## src/rtl/fetch_pc_ctrl_if.sv

```systemverilog
// Fetch-stage bus bundle: instruction memory port, branch predictor
// query/response, retire redirect and the instruction-buffer side.
interface fetch_pc_ctrl_if #(
    parameter int IDX_W = 4
);
    logic [31:0]      proc2Imem_addr;
    logic [63:0]      Imem2proc_data;
    logic             Imem_valid;

    logic             if_en_branch;
    logic             if_cond_branch;
    logic             if_direct_branch;
    logic [31:0]      if_pc_in;
    logic             next_pc_valid;
    logic [31:0]      next_pc;
    logic             next_pc_prediction;
    logic [IDX_W-1:0] next_pc_index;

    logic             rt_mispredict;
    logic [31:0]      rt_calculated_pc;

    logic             ib_ready;
    logic             if_valid;
    logic [31:0]      if_inst;
    logic [31:0]      if_pc;
    logic [31:0]      if_npc;
    logic             if_pred_taken;
    logic [IDX_W-1:0] if_branch_index;

    // Fetch controller side
    modport master (
        output proc2Imem_addr,
        input  Imem2proc_data, Imem_valid,
        output if_en_branch, if_cond_branch, if_direct_branch, if_pc_in,
        input  next_pc_valid, next_pc, next_pc_prediction, next_pc_index,
        input  rt_mispredict, rt_calculated_pc,
        input  ib_ready,
        output if_valid, if_inst, if_pc, if_npc, if_pred_taken, if_branch_index
    );

    // Environment side: memory, predictor, retire and buffer
    modport slave (
        input  proc2Imem_addr,
        output Imem2proc_data, Imem_valid,
        input  if_en_branch, if_cond_branch, if_direct_branch, if_pc_in,
        output next_pc_valid, next_pc, next_pc_prediction, next_pc_index,
        output rt_mispredict, rt_calculated_pc,
        output ib_ready,
        input  if_valid, if_inst, if_pc, if_npc, if_pred_taken, if_branch_index
    );
endinterface

```

## src/rtl/fetch_pc_ctrl.sv

```systemverilog
// Fetch-stage PC controller: fetches one word per cycle, predecodes branches,
// queries the branch predictor combinationally and registers each fetched
// instruction with its PC, predicted next PC and OBQ index.
module fetch_pc_ctrl #(
    parameter logic [31:0] RESET_PC = 32'h0,
    parameter int          IDX_W    = 4
) (
    input logic             clock,
    input logic             reset,
    fetch_pc_ctrl_if.master bus
);
    typedef enum logic [1:0] {FETCH, HOLD, REDIRECT} state_t;

    state_t           state;
    state_t           state_next;
    logic [31:0]      pc;
    logic [31:0]      pc_next;
    logic [31:0]      pc_plus4;
    logic [31:0]      target;
    logic [31:0]      inst;
    logic [5:0]       opcode;
    logic             is_branch;
    logic             is_direct;
    logic             is_cond;
    logic             fire;
    logic             taken;

    logic             out_valid;
    logic [31:0]      out_inst;
    logic [31:0]      out_pc;
    logic [31:0]      out_npc;
    logic             out_pred_taken;
    logic [IDX_W-1:0] out_index;

    assign inst   = pc[2] ? bus.Imem2proc_data[63:32] : bus.Imem2proc_data[31:0];
    assign opcode = inst[31:26];

    assign is_direct = (opcode[5:4] == 2'b11);
    assign is_branch = is_direct || (opcode == 6'h1A);
    assign is_cond   = is_direct && (opcode != 6'h30) && (opcode != 6'h34);

    assign fire = (state == FETCH) && bus.Imem_valid && !bus.rt_mispredict &&
                  (!out_valid || bus.ib_ready);

    assign taken    = is_branch && bus.next_pc_valid && (bus.next_pc_prediction || !is_cond);
    assign pc_plus4 = pc + 32'd4;
    assign target   = taken ? bus.next_pc : pc_plus4;

    assign bus.proc2Imem_addr   = {pc[31:3], 3'b000};
    assign bus.if_pc_in         = pc;
    assign bus.if_en_branch     = fire && is_branch;
    assign bus.if_cond_branch   = fire && is_branch && is_cond;
    assign bus.if_direct_branch = fire && is_branch && is_direct;

    assign bus.if_valid        = out_valid;
    assign bus.if_inst         = out_inst;
    assign bus.if_pc           = out_pc;
    assign bus.if_npc          = out_npc;
    assign bus.if_pred_taken   = out_pred_taken;
    assign bus.if_branch_index = out_index;

    // Next PC: retire redirect beats everything, a stalled fetch holds the PC
    always_comb begin
        pc_next = pc;
        if (bus.rt_mispredict) begin
            pc_next = bus.rt_calculated_pc;
        end else if (fire) begin
            pc_next = target;
        end
    end

    // Next state: a redirect always wins so a flush cancels any pending hold
    always_comb begin
        state_next = state;
        case (state)
            FETCH: begin
                if (bus.rt_mispredict) begin
                    state_next = REDIRECT;
                end else if (out_valid && !bus.ib_ready && bus.Imem_valid) begin
                    state_next = HOLD;
                end
            end
            HOLD: begin
                if (bus.rt_mispredict) begin
                    state_next = REDIRECT;
                end else if (bus.ib_ready) begin
                    state_next = FETCH;
                end
            end
            REDIRECT: begin
                if (!bus.rt_mispredict) begin
                    state_next = FETCH;
                end
            end
            default: state_next = FETCH;
        endcase
    end

    // PC and state registers
    always_ff @(posedge clock) begin
        if (reset) begin
            pc    <= RESET_PC;
            state <= FETCH;
        end else begin
            pc    <= pc_next;
            state <= state_next;
        end
    end

    // Output register toward the instruction buffer; held while the buffer stalls
    always_ff @(posedge clock) begin
        if (reset) begin
            out_valid      <= 1'b0;
            out_inst       <= 32'h0;
            out_pc         <= 32'h0;
            out_npc        <= 32'h0;
            out_pred_taken <= 1'b0;
            out_index      <= '0;
        end else if (bus.rt_mispredict) begin
            out_valid <= 1'b0;
        end else if (fire) begin
            out_valid      <= 1'b1;
            out_inst       <= inst;
            out_pc         <= pc;
            out_npc        <= target;
            out_pred_taken <= taken;
            out_index      <= is_branch ? bus.next_pc_index : '0;
        end else if (bus.ib_ready) begin
            out_valid <= 1'b0;
        end
    end
endmodule

```

## src/flat_wrapper.sv

```systemverilog
// flat-port wrapper written by rule: the top's interface ports become plain ports
module fetch_pc_ctrl_flat 
#(
    parameter logic [31:0] RESET_PC = 32'h0,
    parameter int          IDX_W    = 4
)
  (clock, reset, bus_proc2Imem_addr, bus_Imem2proc_data, bus_Imem_valid, bus_if_en_branch, bus_if_cond_branch, bus_if_direct_branch, bus_if_pc_in, bus_next_pc_valid, bus_next_pc, bus_next_pc_prediction, bus_next_pc_index, bus_rt_mispredict, bus_rt_calculated_pc, bus_ib_ready, bus_if_valid, bus_if_inst, bus_if_pc, bus_if_npc, bus_if_pred_taken, bus_if_branch_index);
  fetch_pc_ctrl_if #(.IDX_W(IDX_W)) bus_i ();
  input logic clock;
  input logic reset;
  output wire logic [$bits(bus_i.proc2Imem_addr)-1:0] bus_proc2Imem_addr;
  input wire logic [$bits(bus_i.Imem2proc_data)-1:0] bus_Imem2proc_data;
  input wire logic [$bits(bus_i.Imem_valid)-1:0] bus_Imem_valid;
  output wire logic [$bits(bus_i.if_en_branch)-1:0] bus_if_en_branch;
  output wire logic [$bits(bus_i.if_cond_branch)-1:0] bus_if_cond_branch;
  output wire logic [$bits(bus_i.if_direct_branch)-1:0] bus_if_direct_branch;
  output wire logic [$bits(bus_i.if_pc_in)-1:0] bus_if_pc_in;
  input wire logic [$bits(bus_i.next_pc_valid)-1:0] bus_next_pc_valid;
  input wire logic [$bits(bus_i.next_pc)-1:0] bus_next_pc;
  input wire logic [$bits(bus_i.next_pc_prediction)-1:0] bus_next_pc_prediction;
  input wire logic [$bits(bus_i.next_pc_index)-1:0] bus_next_pc_index;
  input wire logic [$bits(bus_i.rt_mispredict)-1:0] bus_rt_mispredict;
  input wire logic [$bits(bus_i.rt_calculated_pc)-1:0] bus_rt_calculated_pc;
  input wire logic [$bits(bus_i.ib_ready)-1:0] bus_ib_ready;
  output wire logic [$bits(bus_i.if_valid)-1:0] bus_if_valid;
  output wire logic [$bits(bus_i.if_inst)-1:0] bus_if_inst;
  output wire logic [$bits(bus_i.if_pc)-1:0] bus_if_pc;
  output wire logic [$bits(bus_i.if_npc)-1:0] bus_if_npc;
  output wire logic [$bits(bus_i.if_pred_taken)-1:0] bus_if_pred_taken;
  output wire logic [$bits(bus_i.if_branch_index)-1:0] bus_if_branch_index;
  assign bus_proc2Imem_addr = bus_i.proc2Imem_addr;
  assign bus_i.Imem2proc_data = bus_Imem2proc_data;
  assign bus_i.Imem_valid = bus_Imem_valid;
  assign bus_if_en_branch = bus_i.if_en_branch;
  assign bus_if_cond_branch = bus_i.if_cond_branch;
  assign bus_if_direct_branch = bus_i.if_direct_branch;
  assign bus_if_pc_in = bus_i.if_pc_in;
  assign bus_i.next_pc_valid = bus_next_pc_valid;
  assign bus_i.next_pc = bus_next_pc;
  assign bus_i.next_pc_prediction = bus_next_pc_prediction;
  assign bus_i.next_pc_index = bus_next_pc_index;
  assign bus_i.rt_mispredict = bus_rt_mispredict;
  assign bus_i.rt_calculated_pc = bus_rt_calculated_pc;
  assign bus_i.ib_ready = bus_ib_ready;
  assign bus_if_valid = bus_i.if_valid;
  assign bus_if_inst = bus_i.if_inst;
  assign bus_if_pc = bus_i.if_pc;
  assign bus_if_npc = bus_i.if_npc;
  assign bus_if_pred_taken = bus_i.if_pred_taken;
  assign bus_if_branch_index = bus_i.if_branch_index;
  fetch_pc_ctrl #(.RESET_PC(RESET_PC), .IDX_W(IDX_W)) u_core (.clock(clock), .reset(reset), .bus(bus_i));
endmodule
```

## config.mk

```make
export PLATFORM = asap7
export DESIGN_NAME = fetch_pc_ctrl_flat
export DESIGN_NICKNAME = d
export VERILOG_FILES = /design/src/rtl/fetch_pc_ctrl_if.sv /design/src/rtl/fetch_pc_ctrl.sv /design/src/flat_wrapper.sv
export SDC_FILE = /design/constraint.sdc
export NUM_CORES = 1
export LEC_CHECK = 0
export CORE_MARGIN = 1.5
export CORE_UTILIZATION = 25
export CORNER = BC
export CTS_CLUSTER_DIAMETER = 8
export CTS_CLUSTER_SIZE = 24
export DETAILED_ROUTE_END_ITERATION = 10
export DONT_BUFFER_PORTS = 1
export GPL_TIMING_DRIVEN = 1
export PLACE_DENSITY = 0.46
export SETUP_SLACK_MARGIN = 2.0
export SYNTH_ARGS = -nofsm -noshare
export SYNTH_HDL_FRONTEND = slang
export SYNTH_SLANG_ARGS = --single-unit
export TNS_END_PERCENT = 50
```

## constraint.sdc

```tcl
# times in ps, capacitances in fF
create_clock -name clock -period 449 [get_ports clock]
set_input_delay 89.8 -clock clock [delete_from_list [all_inputs] [get_ports clock]]
set_output_delay 89.8 -clock clock [all_outputs]
set_load 2 [all_outputs]
```

## asap7_excerpts/config.mk

```make
# Excerpt of asap7/config.mk
# The design's config.mk overrides what is set with ?=.
export DONT_USE_CELLS          = *x1p*_ASAP7* *xp*_ASAP7*
export DONT_USE_CELLS          += SDF* ICG*
export IO_PLACER_H             ?= M4
export IO_PLACER_V             ?= M5
export PLACE_DENSITY ?= 0.60
export MIN_ROUTING_LAYER       ?= M2
export MIN_CLK_ROUTING_LAYER   ?= M4
export MAX_ROUTING_LAYER       ?= M7
```

## asap7_excerpts/tech.lef

```lef
# Excerpt of asap7/lef/asap7_tech_1x_201209.lef
LAYER M2
  TYPE ROUTING ;
  DIRECTION HORIZONTAL ;
  WIDTH 0.018 ;
  PITCH 0.045 0.036 ;
END M2
LAYER M3
  TYPE ROUTING ;
  DIRECTION VERTICAL ;
  PITCH 0.036 ;
  WIDTH 0.018 ;
END M3
LAYER M4
  TYPE ROUTING ;
  DIRECTION HORIZONTAL ;
  PITCH 0.048 ;
  WIDTH 0.024 ;
END M4
LAYER M5
  TYPE ROUTING ;
  DIRECTION VERTICAL ;
  PITCH 0.048 ;
  WIDTH 0.024 ;
END M5
LAYER M6
  TYPE ROUTING ;
  DIRECTION HORIZONTAL ;
  PITCH 0.064 ;
  WIDTH 0.032 ;
END M6
LAYER M7
  TYPE ROUTING ;
  DIRECTION VERTICAL ;
  PITCH 0.064 ;
  WIDTH 0.032 ;
  TYPE ROUTING ;
  DIRECTION VERTICAL ;
END M7
# Excerpt of asap7/lef/asap7sc7p5t_28_R_1x_220121a.lef
SITE asap7sc7p5t
  CLASS CORE ;
  SIZE 0.054 BY 0.270 ;
END asap7sc7p5t
```

## asap7_excerpts/setRC.tcl

```tcl
# Excerpt of asap7/setRC.tcl
# kohm/um and fF/um, for estimates until the routed wires are extracted.
set_layer_rc -layer M2 -resistance 4.62311E-02 -capacitance 1.84542E-01
set_layer_rc -layer M3 -resistance 3.63251E-02 -capacitance 1.53955E-01
set_layer_rc -layer M4 -resistance 2.03083E-02 -capacitance 1.89434E-01
set_layer_rc -layer M5 -resistance 1.93005E-02 -capacitance 1.71593E-01
set_layer_rc -layer M6 -resistance 1.18619E-02 -capacitance 1.76146E-01
set_layer_rc -layer M7 -resistance 1.25311E-02 -capacitance 1.47030E-01
set_wire_rc -signal -resistance 3.23151E-02 -capacitance 1.73323E-01
set_wire_rc -clock -resistance 5.13971E-02 -capacitance 1.44549E-01
```

## asap7_excerpts/cells.lib

```liberty
/* Excerpt of the cell library that the flow read, with its values unchanged. Cells: for some kinds
   of gate, the type with the most instances after synthesis of the first run. Some cells of the
   worst setup path after layout of the first run are included. Delay tables are given for some arcs
   of that path, cut to the rows and columns near its slews and loads. All files have the units and
   conditions of the first. Other cells, attributes and tables are omitted. */
/* asap7/lib/NLDM/asap7sc7p5t_INVBUF_RVT_FF_nldm_220122.lib.gz */
library (asap7sc7p5t_INVBUF_RVT_FF_nldm_211120) {
  delay_model : table_lookup;
  capacitive_load_unit (1,ff);
  leakage_power_unit : "1pW";
  time_unit : "1ps";
  voltage_unit : "1V";
  nom_temperature : 0;
  nom_voltage : 0.77;
  operating_conditions (PVT_0P77V_0C) {
    process : 1;
    temperature : 0;
    voltage : 0.77;
  }
  lu_table_template (delay_template_7x7_x1) {
    variable_1 : input_net_transition;
    variable_2 : total_output_net_capacitance;
  }
  cell (BUFx2_ASAP7_75t_R) {
    area : 0.0729;
    leakage_power () {
      value : 86.9786;
    }
    pin (Y) {
      direction : output;
      function : "A";
    }
    pin (A) {
      direction : input;
      capacitance : 0.577042;
    }
  }
  cell (INVx1_ASAP7_75t_R) {
    area : 0.04374;
    leakage_power () {
      value : 32.6162;
    }
    pin (Y) {
      direction : output;
      function : "!A";
    }
    pin (A) {
      direction : input;
      capacitance : 0.683716;
    }
  }
  cell (INVx3_ASAP7_75t_R) {
    area : 0.0729;
    pin (Y) {
      direction : output;
      function : "!A";
      timing () {
        related_pin : "A";
        timing_sense : negative_unate;
        timing_type : combinational;
        cell_rise (delay_template_7x7_x1) {
          index_1 ("20, 40, 80, 160");
          index_2 ("23.04, 46.08");
          values ( \
            "28.7518, 48.9035", \
            "35.7871, 55.9873", \
            "47.7739, 70.1984", \
            "64.3855, 94.2093" \
          );
        }
      }
    }
    pin (A) {
      direction : input;
      capacitance : 1.95945;
    }
  }
}
/* asap7/lib/NLDM/asap7sc7p5t_OA_RVT_FF_nldm_211120.lib.gz */
library (asap7sc7p5t_OA_RVT_FF_nldm_211120) {
  lu_table_template (delay_template_7x7_x1) {
    variable_1 : input_net_transition;
    variable_2 : total_output_net_capacitance;
  }
  cell (OA211x2_ASAP7_75t_R) {
    area : 0.11664;
    leakage_power () {
      value : 109.87;
    }
    pin (Y) {
      direction : output;
      function : "(A1 * B * C) + (A2 * B * C)";
    }
    pin (A1) {
      direction : input;
      capacitance : 0.541166;
    }
    pin (A2) {
      direction : input;
      capacitance : 0.570419;
    }
    pin (B) {
      direction : input;
      capacitance : 0.437017;
    }
    pin (C) {
      direction : input;
      capacitance : 0.447261;
    }
  }
  cell (OA31x2_ASAP7_75t_R) {
    area : 0.2187;
    pin (Y) {
      direction : output;
      function : "(A1 * B1) + (A2 * B1) + (A3 * B1)";
      timing () {
        related_pin : "A2";
        timing_sense : positive_unate;
        timing_type : combinational;
        cell_rise (delay_template_7x7_x1) {
          index_1 ("10, 20");
          index_2 ("11.52, 23.04, 46.08");
          values ( \
            "36.2286, 51.6879, 82.193", \
            "39.1537, 54.6175, 85.1224" \
          );
        }
      }
    }
    pin (A1) {
      direction : input;
      capacitance : 0.976859;
    }
    pin (A2) {
      direction : input;
      capacitance : 0.981166;
    }
    pin (A3) {
      direction : input;
      capacitance : 1.15869;
    }
    pin (B1) {
      direction : input;
      capacitance : 0.556164;
    }
  }
}
/* asap7/lib/NLDM/asap7sc7p5t_SIMPLE_RVT_FF_nldm_211120.lib.gz */
library (asap7sc7p5t_SIMPLE_RVT_FF_nldm_250407) {
  lu_table_template (delay_template_7x7) {
    variable_1 : input_net_transition;
    variable_2 : total_output_net_capacitance;
  }
  cell (AND2x2_ASAP7_75t_R) {
    area : 0.08748;
    pin (Y) {
      direction : output;
      function : "(A * B)";
      timing () {
        related_pin : "A";
        timing_sense : positive_unate;
        timing_type : combinational;
        cell_rise (delay_template_7x7) {
          index_1 ("80, 160");
          index_2 ("1.44, 2.88, 5.76");
          values ( \
            "23.2849, 25.939, 30.4172", \
            "27.1954, 30.0272, 34.6335" \
          );
        }
      }
    }
    pin (A) {
      direction : input;
      capacitance : 0.565527;
    }
    pin (B) {
      direction : input;
      capacitance : 0.577011;
    }
  }
  cell (AND5x1_ASAP7_75t_R) {
    area : 0.11664;
    pin (Y) {
      direction : output;
      function : "(A * B * C * D * E)";
      timing () {
        related_pin : "A";
        timing_sense : positive_unate;
        timing_type : combinational;
        cell_rise (delay_template_7x7) {
          index_1 ("80, 160");
          index_2 ("5.76, 11.52, 23.04");
          values ( \
            "52.1097, 68.4059, 99.1352", \
            "59.9927, 76.1255, 107.009" \
          );
        }
      }
    }
    pin (A) {
      direction : input;
      capacitance : 0.565781;
    }
    pin (B) {
      direction : input;
      capacitance : 0.521039;
    }
    pin (C) {
      direction : input;
      capacitance : 0.519626;
    }
    pin (D) {
      direction : input;
      capacitance : 0.519304;
    }
    pin (E) {
      direction : input;
      capacitance : 0.560405;
    }
  }
  cell (NAND2x1_ASAP7_75t_R) {
    area : 0.08748;
    cell_leakage_power : 73.0228;
    leakage_power () {
      value : 73.0228;
    }
    pin (Y) {
      direction : output;
      function : "(!A) + (!B)";
    }
    pin (A) {
      direction : input;
      capacitance : 1.07898;
    }
    pin (B) {
      direction : input;
      capacitance : 1.08055;
    }
  }
}
/* asap7/lib/NLDM/asap7sc7p5t_SEQ_RVT_FF_nldm_220123.lib */
library (asap7sc7p5t_SEQ_RVT_FF_nldm_220123) {
  lu_table_template (delay_template_7x7) {
    variable_1 : input_net_transition;
    variable_2 : total_output_net_capacitance;
  }
  cell (DFFHQNx1_ASAP7_75t_R) {
    area : 0.2916;
    leakage_power () {
      value : 150.698;
    }
    pin (QN) {
      direction : output;
      function : "IQN";
      timing () {
        related_pin : "CLK";
        timing_sense : non_unate;
        timing_type : rising_edge;
        cell_fall (delay_template_7x7) {
          index_1 ("5, 10, 20, 40");
          index_2 ("5.76, 11.52");
          values ( \
            "50.4255, 65.2031", \
            "51.954, 66.7169", \
            "54.6668, 69.46", \
            "58.5865, 73.3693" \
          );
        }
      }
    }
    pin (CLK) {
      direction : input;
      capacitance : 0.52201;
    }
    pin (D) {
      direction : input;
      capacitance : 0.62135;
    }
    ff (IQN,IQNN) {
      clocked_on : "CLK";
      next_state : "!D";
    }
  }
}
```

Cells and area after synthesis of the first run, for the excerpt's cell types
{"cell": "INVx1", "n": 157, "total_area_um2": 6.867}
{"cell": "DFFHQNx1", "n": 136, "total_area_um2": 39.658}
{"cell": "BUFx2", "n": 101, "total_area_um2": 7.363}
{"cell": "NAND2x1", "n": 77, "total_area_um2": 6.736}
{"cell": "OA211x2", "n": 75, "total_area_um2": 8.748}
{"cell": "AND2x2", "n": 50, "total_area_um2": 4.374}
{"cell": "AND5x1", "n": 10, "total_area_um2": 1.166}
{"cell": "OA31x2", "n": 4, "total_area_um2": 0.875}
{"cell": "INVx3", "n": 1, "total_area_um2": 0.073}
{"cell": "types not in the excerpt (27)", "n": 331, "total_area_um2": 35.327}
{"cell": "total", "n": 942, "total_area_um2": 111.187}

Worst setup path after layout of the first run, arc by arc
Extracted parasitics: loads include the wires, and delays are computed at the effective capacitance, not at the whole load.
{"block": "layout_path_start", "path_kind": "register -> output", "launch_clk_at_ps": 66.6}
{"cell": "DFFHQNx1", "pins": "CLK->QN", "edges": "rise->fall", "wire_delay_in_ps": 0.0, "input_transition_ps": 11.2, "output_load_fF": 8.74, "arc_delay_ps": 59.5}
{"cell": "INVx3", "pins": "A->Y", "edges": "fall->rise", "wire_delay_in_ps": 0.4, "input_transition_ps": 54.8, "output_load_fF": 37.27, "arc_delay_ps": 37.6}
{"cell": "AND5x1", "pins": "A->Y", "edges": "rise->rise", "wire_delay_in_ps": 32.4, "input_transition_ps": 134.8, "output_load_fF": 1.00, "arc_delay_ps": 44.1}
{"cell": "OA31x2", "pins": "A2->Y", "edges": "rise->rise", "wire_delay_in_ps": 0.0, "input_transition_ps": 14.7, "output_load_fF": 26.62, "arc_delay_ps": 51.2}
{"cell": "AND2x2", "pins": "A->Y", "edges": "rise->rise", "wire_delay_in_ps": 1.6, "input_transition_ps": 92.7, "output_load_fF": 2.49, "arc_delay_ps": 25.7}
{"block": "layout_capture", "t_arrival_ps": 319.6, "required_ps": 359.2, "slack_ps": 39.6}

==> run metrics, run 1 <==
status=completed; post_cts resized=0; Largest stage delay, worst path=60 ps; crit path kind=reg -> out; Slew Limit Fails=0; IO Pins=roughly 310; Main synth FF type=DFFHQNx1; Tmin final=between 400 and 500 ps; vias in the first global route=7386; Num CTS Buffers=17; Reg clk slew, reported paths=12 ps; largest net degree at the start of global routing=between 60 and 70; Mapped Cells=942; CP cell instances=INVx3 -> AND5x1 -> OA31x2 -> AND2x2; Routed WL=3.70 mm; cts hold-fix bufs=0; cell count after placement=~1000; Seq/Total Area, Yosys=0.357; largest delay contributor family on the critical path=simple AND/OR/NAND/NOR gates; unrepaired setup endpoints after global routing=no; Die Wd=around 24 um; Max VDD drop=0.00346 V; Worst setup SP type=register; Pre-antenna DRT Iters=4; library cells used by synthesis=36; Clock Latency Late Sink=around 67 ps; chip height=24.1 um; # H-tree levels=4; Core Util, Final=0.262; post-route insts no fill=between 1000 and 1500; Max stage delay cell, worst path=DFFHQNx1; syn_area_per_cell=between 0.1 and 0.15 sq um; post-synthesis cell area=between 100 and 150 sq um; max-cap violations=0; dpl hpwl=2.72 mm; WHS=roughly 28 ps; GRT Overall Usage=0.0759; GR Util M2=0.154; min-delay worst type=in -> reg; PwrDens=11500 nW/um^2; row count=77; GR Layer Usage M4=0.0535; via count=between 8000 and 9000; worst-path maximum fanout=roughly 40; Worst Path Required=roughly 360 ps; Final TNS setup=0 ps; Setup Fix Bufs, Post-CTS=0; first-pass GRT wire length=just over 5 mm; worst slew pin tran=~180 ps; layout filler cell count=between 2000 and 2500; fmax=~2400 MHz; fraction of layout cells with a size suffix above 1=0.295; clk root buf=BUFx4; gpl congestion=roughly 0.54; GRT busiest layer=M2; ANT cells=0; First DRT Iteration DRCs=152; Worst Path Arrival=~320 ps; post-route ant nets=0; Layout area overhead=3.25%; vias per cell=around 8; final hold violations=0; Storage cell area=39.7 sq um; register bit count reported by yosys=between 100 and 150; Slew HR=0.447; clk sinks=around 140; P_leak=69.7 nW; per-cell routed wire length=3.60 um; M3 Use GR=0.130; TritonCTS clock tree=built; Worst Skew=4.75 ps; overall die area=580 sq um; multi-input combinational cell area=56.2 sq um; Post-DP Area=between 100 and 150 sq um; Final setup viols=0; CP Buf/Inv Count=1; Worst setup EP type=primary output; Initial Util=0.254; yosys warns=1; residual DRC count=0; grt ovf=0; Nets=about 1000; core area=between 400 and 500 sq um; ys async rst share=0; final non-filler cell area=115 sq um; CTS Buffer Depth=2; Buffers on Ports=0; final critical-path share of the clock period=0.912
worst reg2reg max path, stage by stage (launching register included):
cell,delay [ps]
DFFHQNx1,62
INVx3,34
OAI21x1,71
AOI211x1,53
OR3x2,61
OA211x2,67
OA21x2,18
report_power, final:
part	leakage, nW	switching [mW]	internal, mW
Clock	6.09	0.207	0.385
Sequential	22.1	0.0266	0.496
Combinational	41.5	0.118	0.0893
Total	69.7	0.351	0.970
kinds of logic (layout without fill, tap and decap cells):
kind of cell           count (synthesis)  count (layout)  synth area share
AO/OA/AOI/OAI                        285             285             0.289
XOR/XNOR                              13              13            0.0190
buffers and inverters                268             199             0.137
flip-flops                           136             136             0.357
other                                  1               3          0.000393
AND/OR/NAND/NOR                      239             239             0.198
layout make-up:
class                   instances  share of cell area
well taps                     154              0.0391
repair buffers                  9             0.00787
inverters                     158              0.0606
clock inverters                 4             0.00330
flip-flops and latches        136               0.345
clock buffers                  28              0.0526
multi-input cells             537               0.490
tie cells                       3             0.00114
registers in the layout, indices dropped and copies added, names as in the netlist:
register and flops:
u_core.bus.if_branch_index 4, u_core.bus.if_inst 32, u_core.bus.if_npc 32, u_core.bus.if_pc 32, u_core.bus.if_pc_in 32, u_core.bus.if_pred_taken 1
u_core.bus.if_valid 1, u_core.state 2
metrics by stage:
| stage | power [mW] | setup WS, ps |
|---|---|---|
| after detailed placement | 0.745 | 87.4 |
| final | 1.32 | 39.6 |
| after floorplan | 0.736 | 109 |
| after global placement | 0.745 | 86.8 |
| after CTS | 1.34 | 39.0 |
| after global routing | 1.36 | 24.0 |
cells in the mapped netlist, types with 19 or more instances:
library cell  number  area share
BUFx2            101       0.066
AO21x1            67       0.053
OR4x1             20       0.018
INVx1            157       0.062
DFFHQNx1         136        0.36
AND2x2            50       0.039
NOR2x1            19       0.015
AO22x1            21       0.025
OA211x2           75       0.079
OA21x2            64       0.059
OR3x1             21       0.017
NAND2x1           77       0.061
layer usage:
| layer | wire (um) | vias up |
|---|---|---|
| M1 | - | 2987 |
| M2 | 1410 | 4371 |
| M3 | 1530 | 544 |
| M4 | 451 | 234 |
| M5 | 305 | 2 |
| M6 | 0 | 0 |
| M7 | 0 | - |
path summary, 6_finish.rpt:
path / end / slack, ps / depth (start not counted) / from
setup / recovery: bus_if_en_branch / 40 / 4 / u_core.bus.if_pc_in[2]
hold / removal: u_core.bus.if_npc[19] / 28 / 1 / reset
setup reg to reg: u_core.bus.if_npc[29] / 77 / 6 / u_core.bus.if_pc_in[2]
hold reg to reg: u_core.bus.if_inst[28] / 41 / 1 / u_core.bus.if_inst[28]
cells in the final DEF, fill, tap and decap left out, types with 2 or more instances in the layout:
master,synthesis,layout
AND2x2,50,50
AND3x1,10,10
AND4x1,12,12
AND5x1,10,10
AO21x1,67,67
AO22x1,21,21
AO32x1,12,12
AOI211x1,6,6
AOI21x1,14,14
AOI221x1,6,6
BUFx10,0,16
BUFx12,0,4
BUFx24,0,3
BUFx3,6,7
BUFx4f,1,3
BUFx6f,2,2
DFFHQNx1,136,136
INVx1,157,156
INVx3,1,2
INVx5,0,3
NAND2x1,77,77
NOR2x1,19,19
OA211x2,75,75
OA21x2,64,64
OA31x2,4,4
OAI21x1,13,13
OR2x2,9,9
OR3x1,21,21
OR4x1,20,20
OR5x1,9,9
TIELOx1,1,3
XNOR2x1,2,2
XNOR2x2,10,10
Note: power is estimated with default switching activity, not from simulation.
==> inputs of run 2 (changes only) <==
--- a/config.mk
+++ b/config.mk
@@ -5,6 +5,7 @@
 export SDC_FILE = /design/constraint.sdc
 export NUM_CORES = 1
 export LEC_CHECK = 0
+export CAP_MARGIN = 25
 export CORE_MARGIN = 1.5
 export CORE_UTILIZATION = 25
 export CORNER = BC
@@ -13,7 +14,7 @@
 export DETAILED_ROUTE_END_ITERATION = 10
 export DONT_BUFFER_PORTS = 1
 export GPL_TIMING_DRIVEN = 1
-export PLACE_DENSITY = 0.46
+export PLACE_DENSITY = 0.47
 export SETUP_SLACK_MARGIN = 2.0
 export SYNTH_ARGS = -nofsm -noshare
 export SYNTH_HDL_FRONTEND = slang
==> constraint.sdc (replaced) <==
# times in ps, capacitances in fF
create_clock -name clock -period 370 [get_ports clock]
set_input_delay 74 -clock clock [delete_from_list [all_inputs] [get_ports clock]]
set_output_delay 74 -clock clock [all_outputs]
set_load 10 [all_outputs]
==> run 2 against run 1 <==
Utilization grew 0.31 points. Worst hold slack got worse by 20 ps. Total power is 35% higher. Die area is the same. Register-to-register slack about the same. Count of clock-buffer cells in the layout fell by 1. Clock power rose by 30%. Cell count increased by 0.68%. Via count increased by 1.1%.
==> run metrics, run 2 (synthesized netlist as in run 1, its figures left out) <==
Buffers on Ports=0 (unchanged); r2r worst-path depth=8 (was 6); cell count after placement=1005 (was 997); Reg clk slew, reported paths=13 ps (was 12 ps); chip height=24.1 um (unchanged); post_cts resized=0 (unchanged); Slew Limit Fails=0 (unchanged); worst slew pin tran=161 ps (was 177 ps); WHS=7.07 ps (was 27.5 ps); CTS Buffer Depth=2 (unchanged); Layout area overhead=4.46% (was 3.25%); largest net degree at the start of global routing=81 (was 64); # H-tree levels=4 (unchanged); Worst Path Required=296 ps (was 359 ps); WL M2=1.42 mm (was 1.41 mm); dpl hpwl=2.74 mm (was 2.72 mm); Max VDD drop=0.00483 V (was 0.00346 V); first-pass GRT wire length=5.12 mm (was 5.17 mm); P_leak=71.2 nW (was 69.7 nW); crit path kind=reg -> out (unchanged); hold path depth=1 (unchanged); Final setup viols=0 (unchanged); Worst Skew=5.24 ps (was 4.75 ps); worst-path maximum fanout=13 (was 41); residual DRC count=0 (unchanged); min-delay worst type=in -> reg (unchanged); PwrDens=15400 nW/um^2 (was 11500 nW/um^2); Die Wd=24.1 um (unchanged); Final Worst Setup Slack=39.0 ps (was 39.6 ps); Setup Fix Bufs, Post-CTS=0 (unchanged); Pre-antenna DRT Iters=4 (unchanged); Nets=1009 (was 1001); ANT cells=0 (unchanged); unrepaired setup endpoints after global routing=no (unchanged); largest delay contributor family on the critical path=simple AND/OR/NAND/NOR gates (unchanged); post-route insts no fill=1036 (was 1029); post-route ant nets=0 (unchanged); IO Pins=308 (unchanged); Tmin final=between 300 and 400 ps; CP cell instances=BUFx3 -> AND2x2 -> AO21x1 -> OA31x2 -> AND2x2 (was INVx3 -> AND5x1 -> OA31x2 -> AND2x2); clk sinks=136 (unchanged); final hold violations=0 (unchanged); Initial Util=0.254 (unchanged); GRT Overall Usage=0.0747 (was 0.0759); cts hold-fix bufs=0 (unchanged); per-cell routed wire length=3.54 um (was 3.60 um); Num CTS Buffers=17 (unchanged); status=completed (unchanged); most frequent cells in the layout=INVx1 (156), DFFHQNx1 (136), NAND2x1 (77) (unchanged); via count=8228 (was 8138); TritonCTS clock tree=built (unchanged); CP dominant cell by count=AND2x2; Worst setup EP type=primary output (unchanged); row count=77 (unchanged); max-cap violations=0 (unchanged); most common cell after layout, fill and taps aside=INVx1 (unchanged); post-place setup slack=74.1 ps (was 87.4 ps); gpl congestion=0.530 (was 0.537); Routed WL=3.67 mm (was 3.70 mm); Max stage delay cell, worst path=DFFHQNx1 (unchanged); overall die area=580 sq um (unchanged); Worst Path Arrival=257 ps (was 320 ps); CP Buf/Inv Count=1 (unchanged); core area=438 sq um (unchanged); stages on the worst setup path=5 (was 4); grt ovf=0 (unchanged); Core Util, Final=0.265 (was 0.262); Slew HR=0.496 (was 0.447); First DRT Iteration DRCs=164 (was 152); fmax=3020 MHz; M3 WL post-DR=1.53 mm (about the same); WL M4=432 um (was 451 um); clk root buf=BUFx4 (unchanged); Worst setup SP type=register (unchanged); final critical-path share of the clock period=0.895; vias per cell=7.94 (was 7.91); fraction of layout cells with a size suffix above 1=0.300 (was 0.295); Final TNS setup=0 ps (unchanged); Largest stage delay, worst path=48 ps (was 60 ps); Clock Latency Late Sink=67 ps (about the same); vias in the first global route=7378 (was 7386)
-- run 2: layer usage --
metal / GRT usage / vias up
M1: - / 3003
M2: 0.154 / 4442
M3: 0.128 / 553
M7: 0 / -
M6: 0 / 0
M4: 0.0507 / 228
M5: 0.0390 / 2
-- run 2: layout make-up --
cell class | instances | area [sq um]
Tap cell | 154 | 4.49
Multi-Input combinational cell | 537 | 56.2
Sequential cell | 136 | 39.7
Clock inverter | 4 | 0.321
Tie cell | 3 | 0.131
Inverter | 158 | 6.95
Timing Repair Buffer | 17 | 1.78
Fill cell | 1976 | 322
Clock buffer | 27 | 6.56
-- run 2: through the flow --
step	power, mW	cell area [sq um]
3_3_place_gp	1.04	109
3_5_place_dp	1.04	109
4_1_cts	1.81	116
5_1_grt	1.84	116
6_report	1.79	116
2_1_floorplan	1.02	111
-- run 2: worst paths after layout --
check                                            start                endpoint  slack (ps)
worst min register to register  u_core.bus.if_inst[28]  u_core.bus.if_inst[28]          41
worst max-delay path            u_core.bus.if_pc_in[2]        bus_if_en_branch          39
worst min-delay path                             reset   u_core.bus.if_npc[22]           7
worst max register to register  u_core.bus.if_pc_in[2]   u_core.bus.if_npc[29]          76
-- run 2: report_power, final --
part	leakage, nW	internal (mW)	switching (mW)
registers	22.1	0.602	0.0318
logic	42.5	0.111	0.274
clock network	6.68	0.518	0.250
total	71.2	1.23	0.556
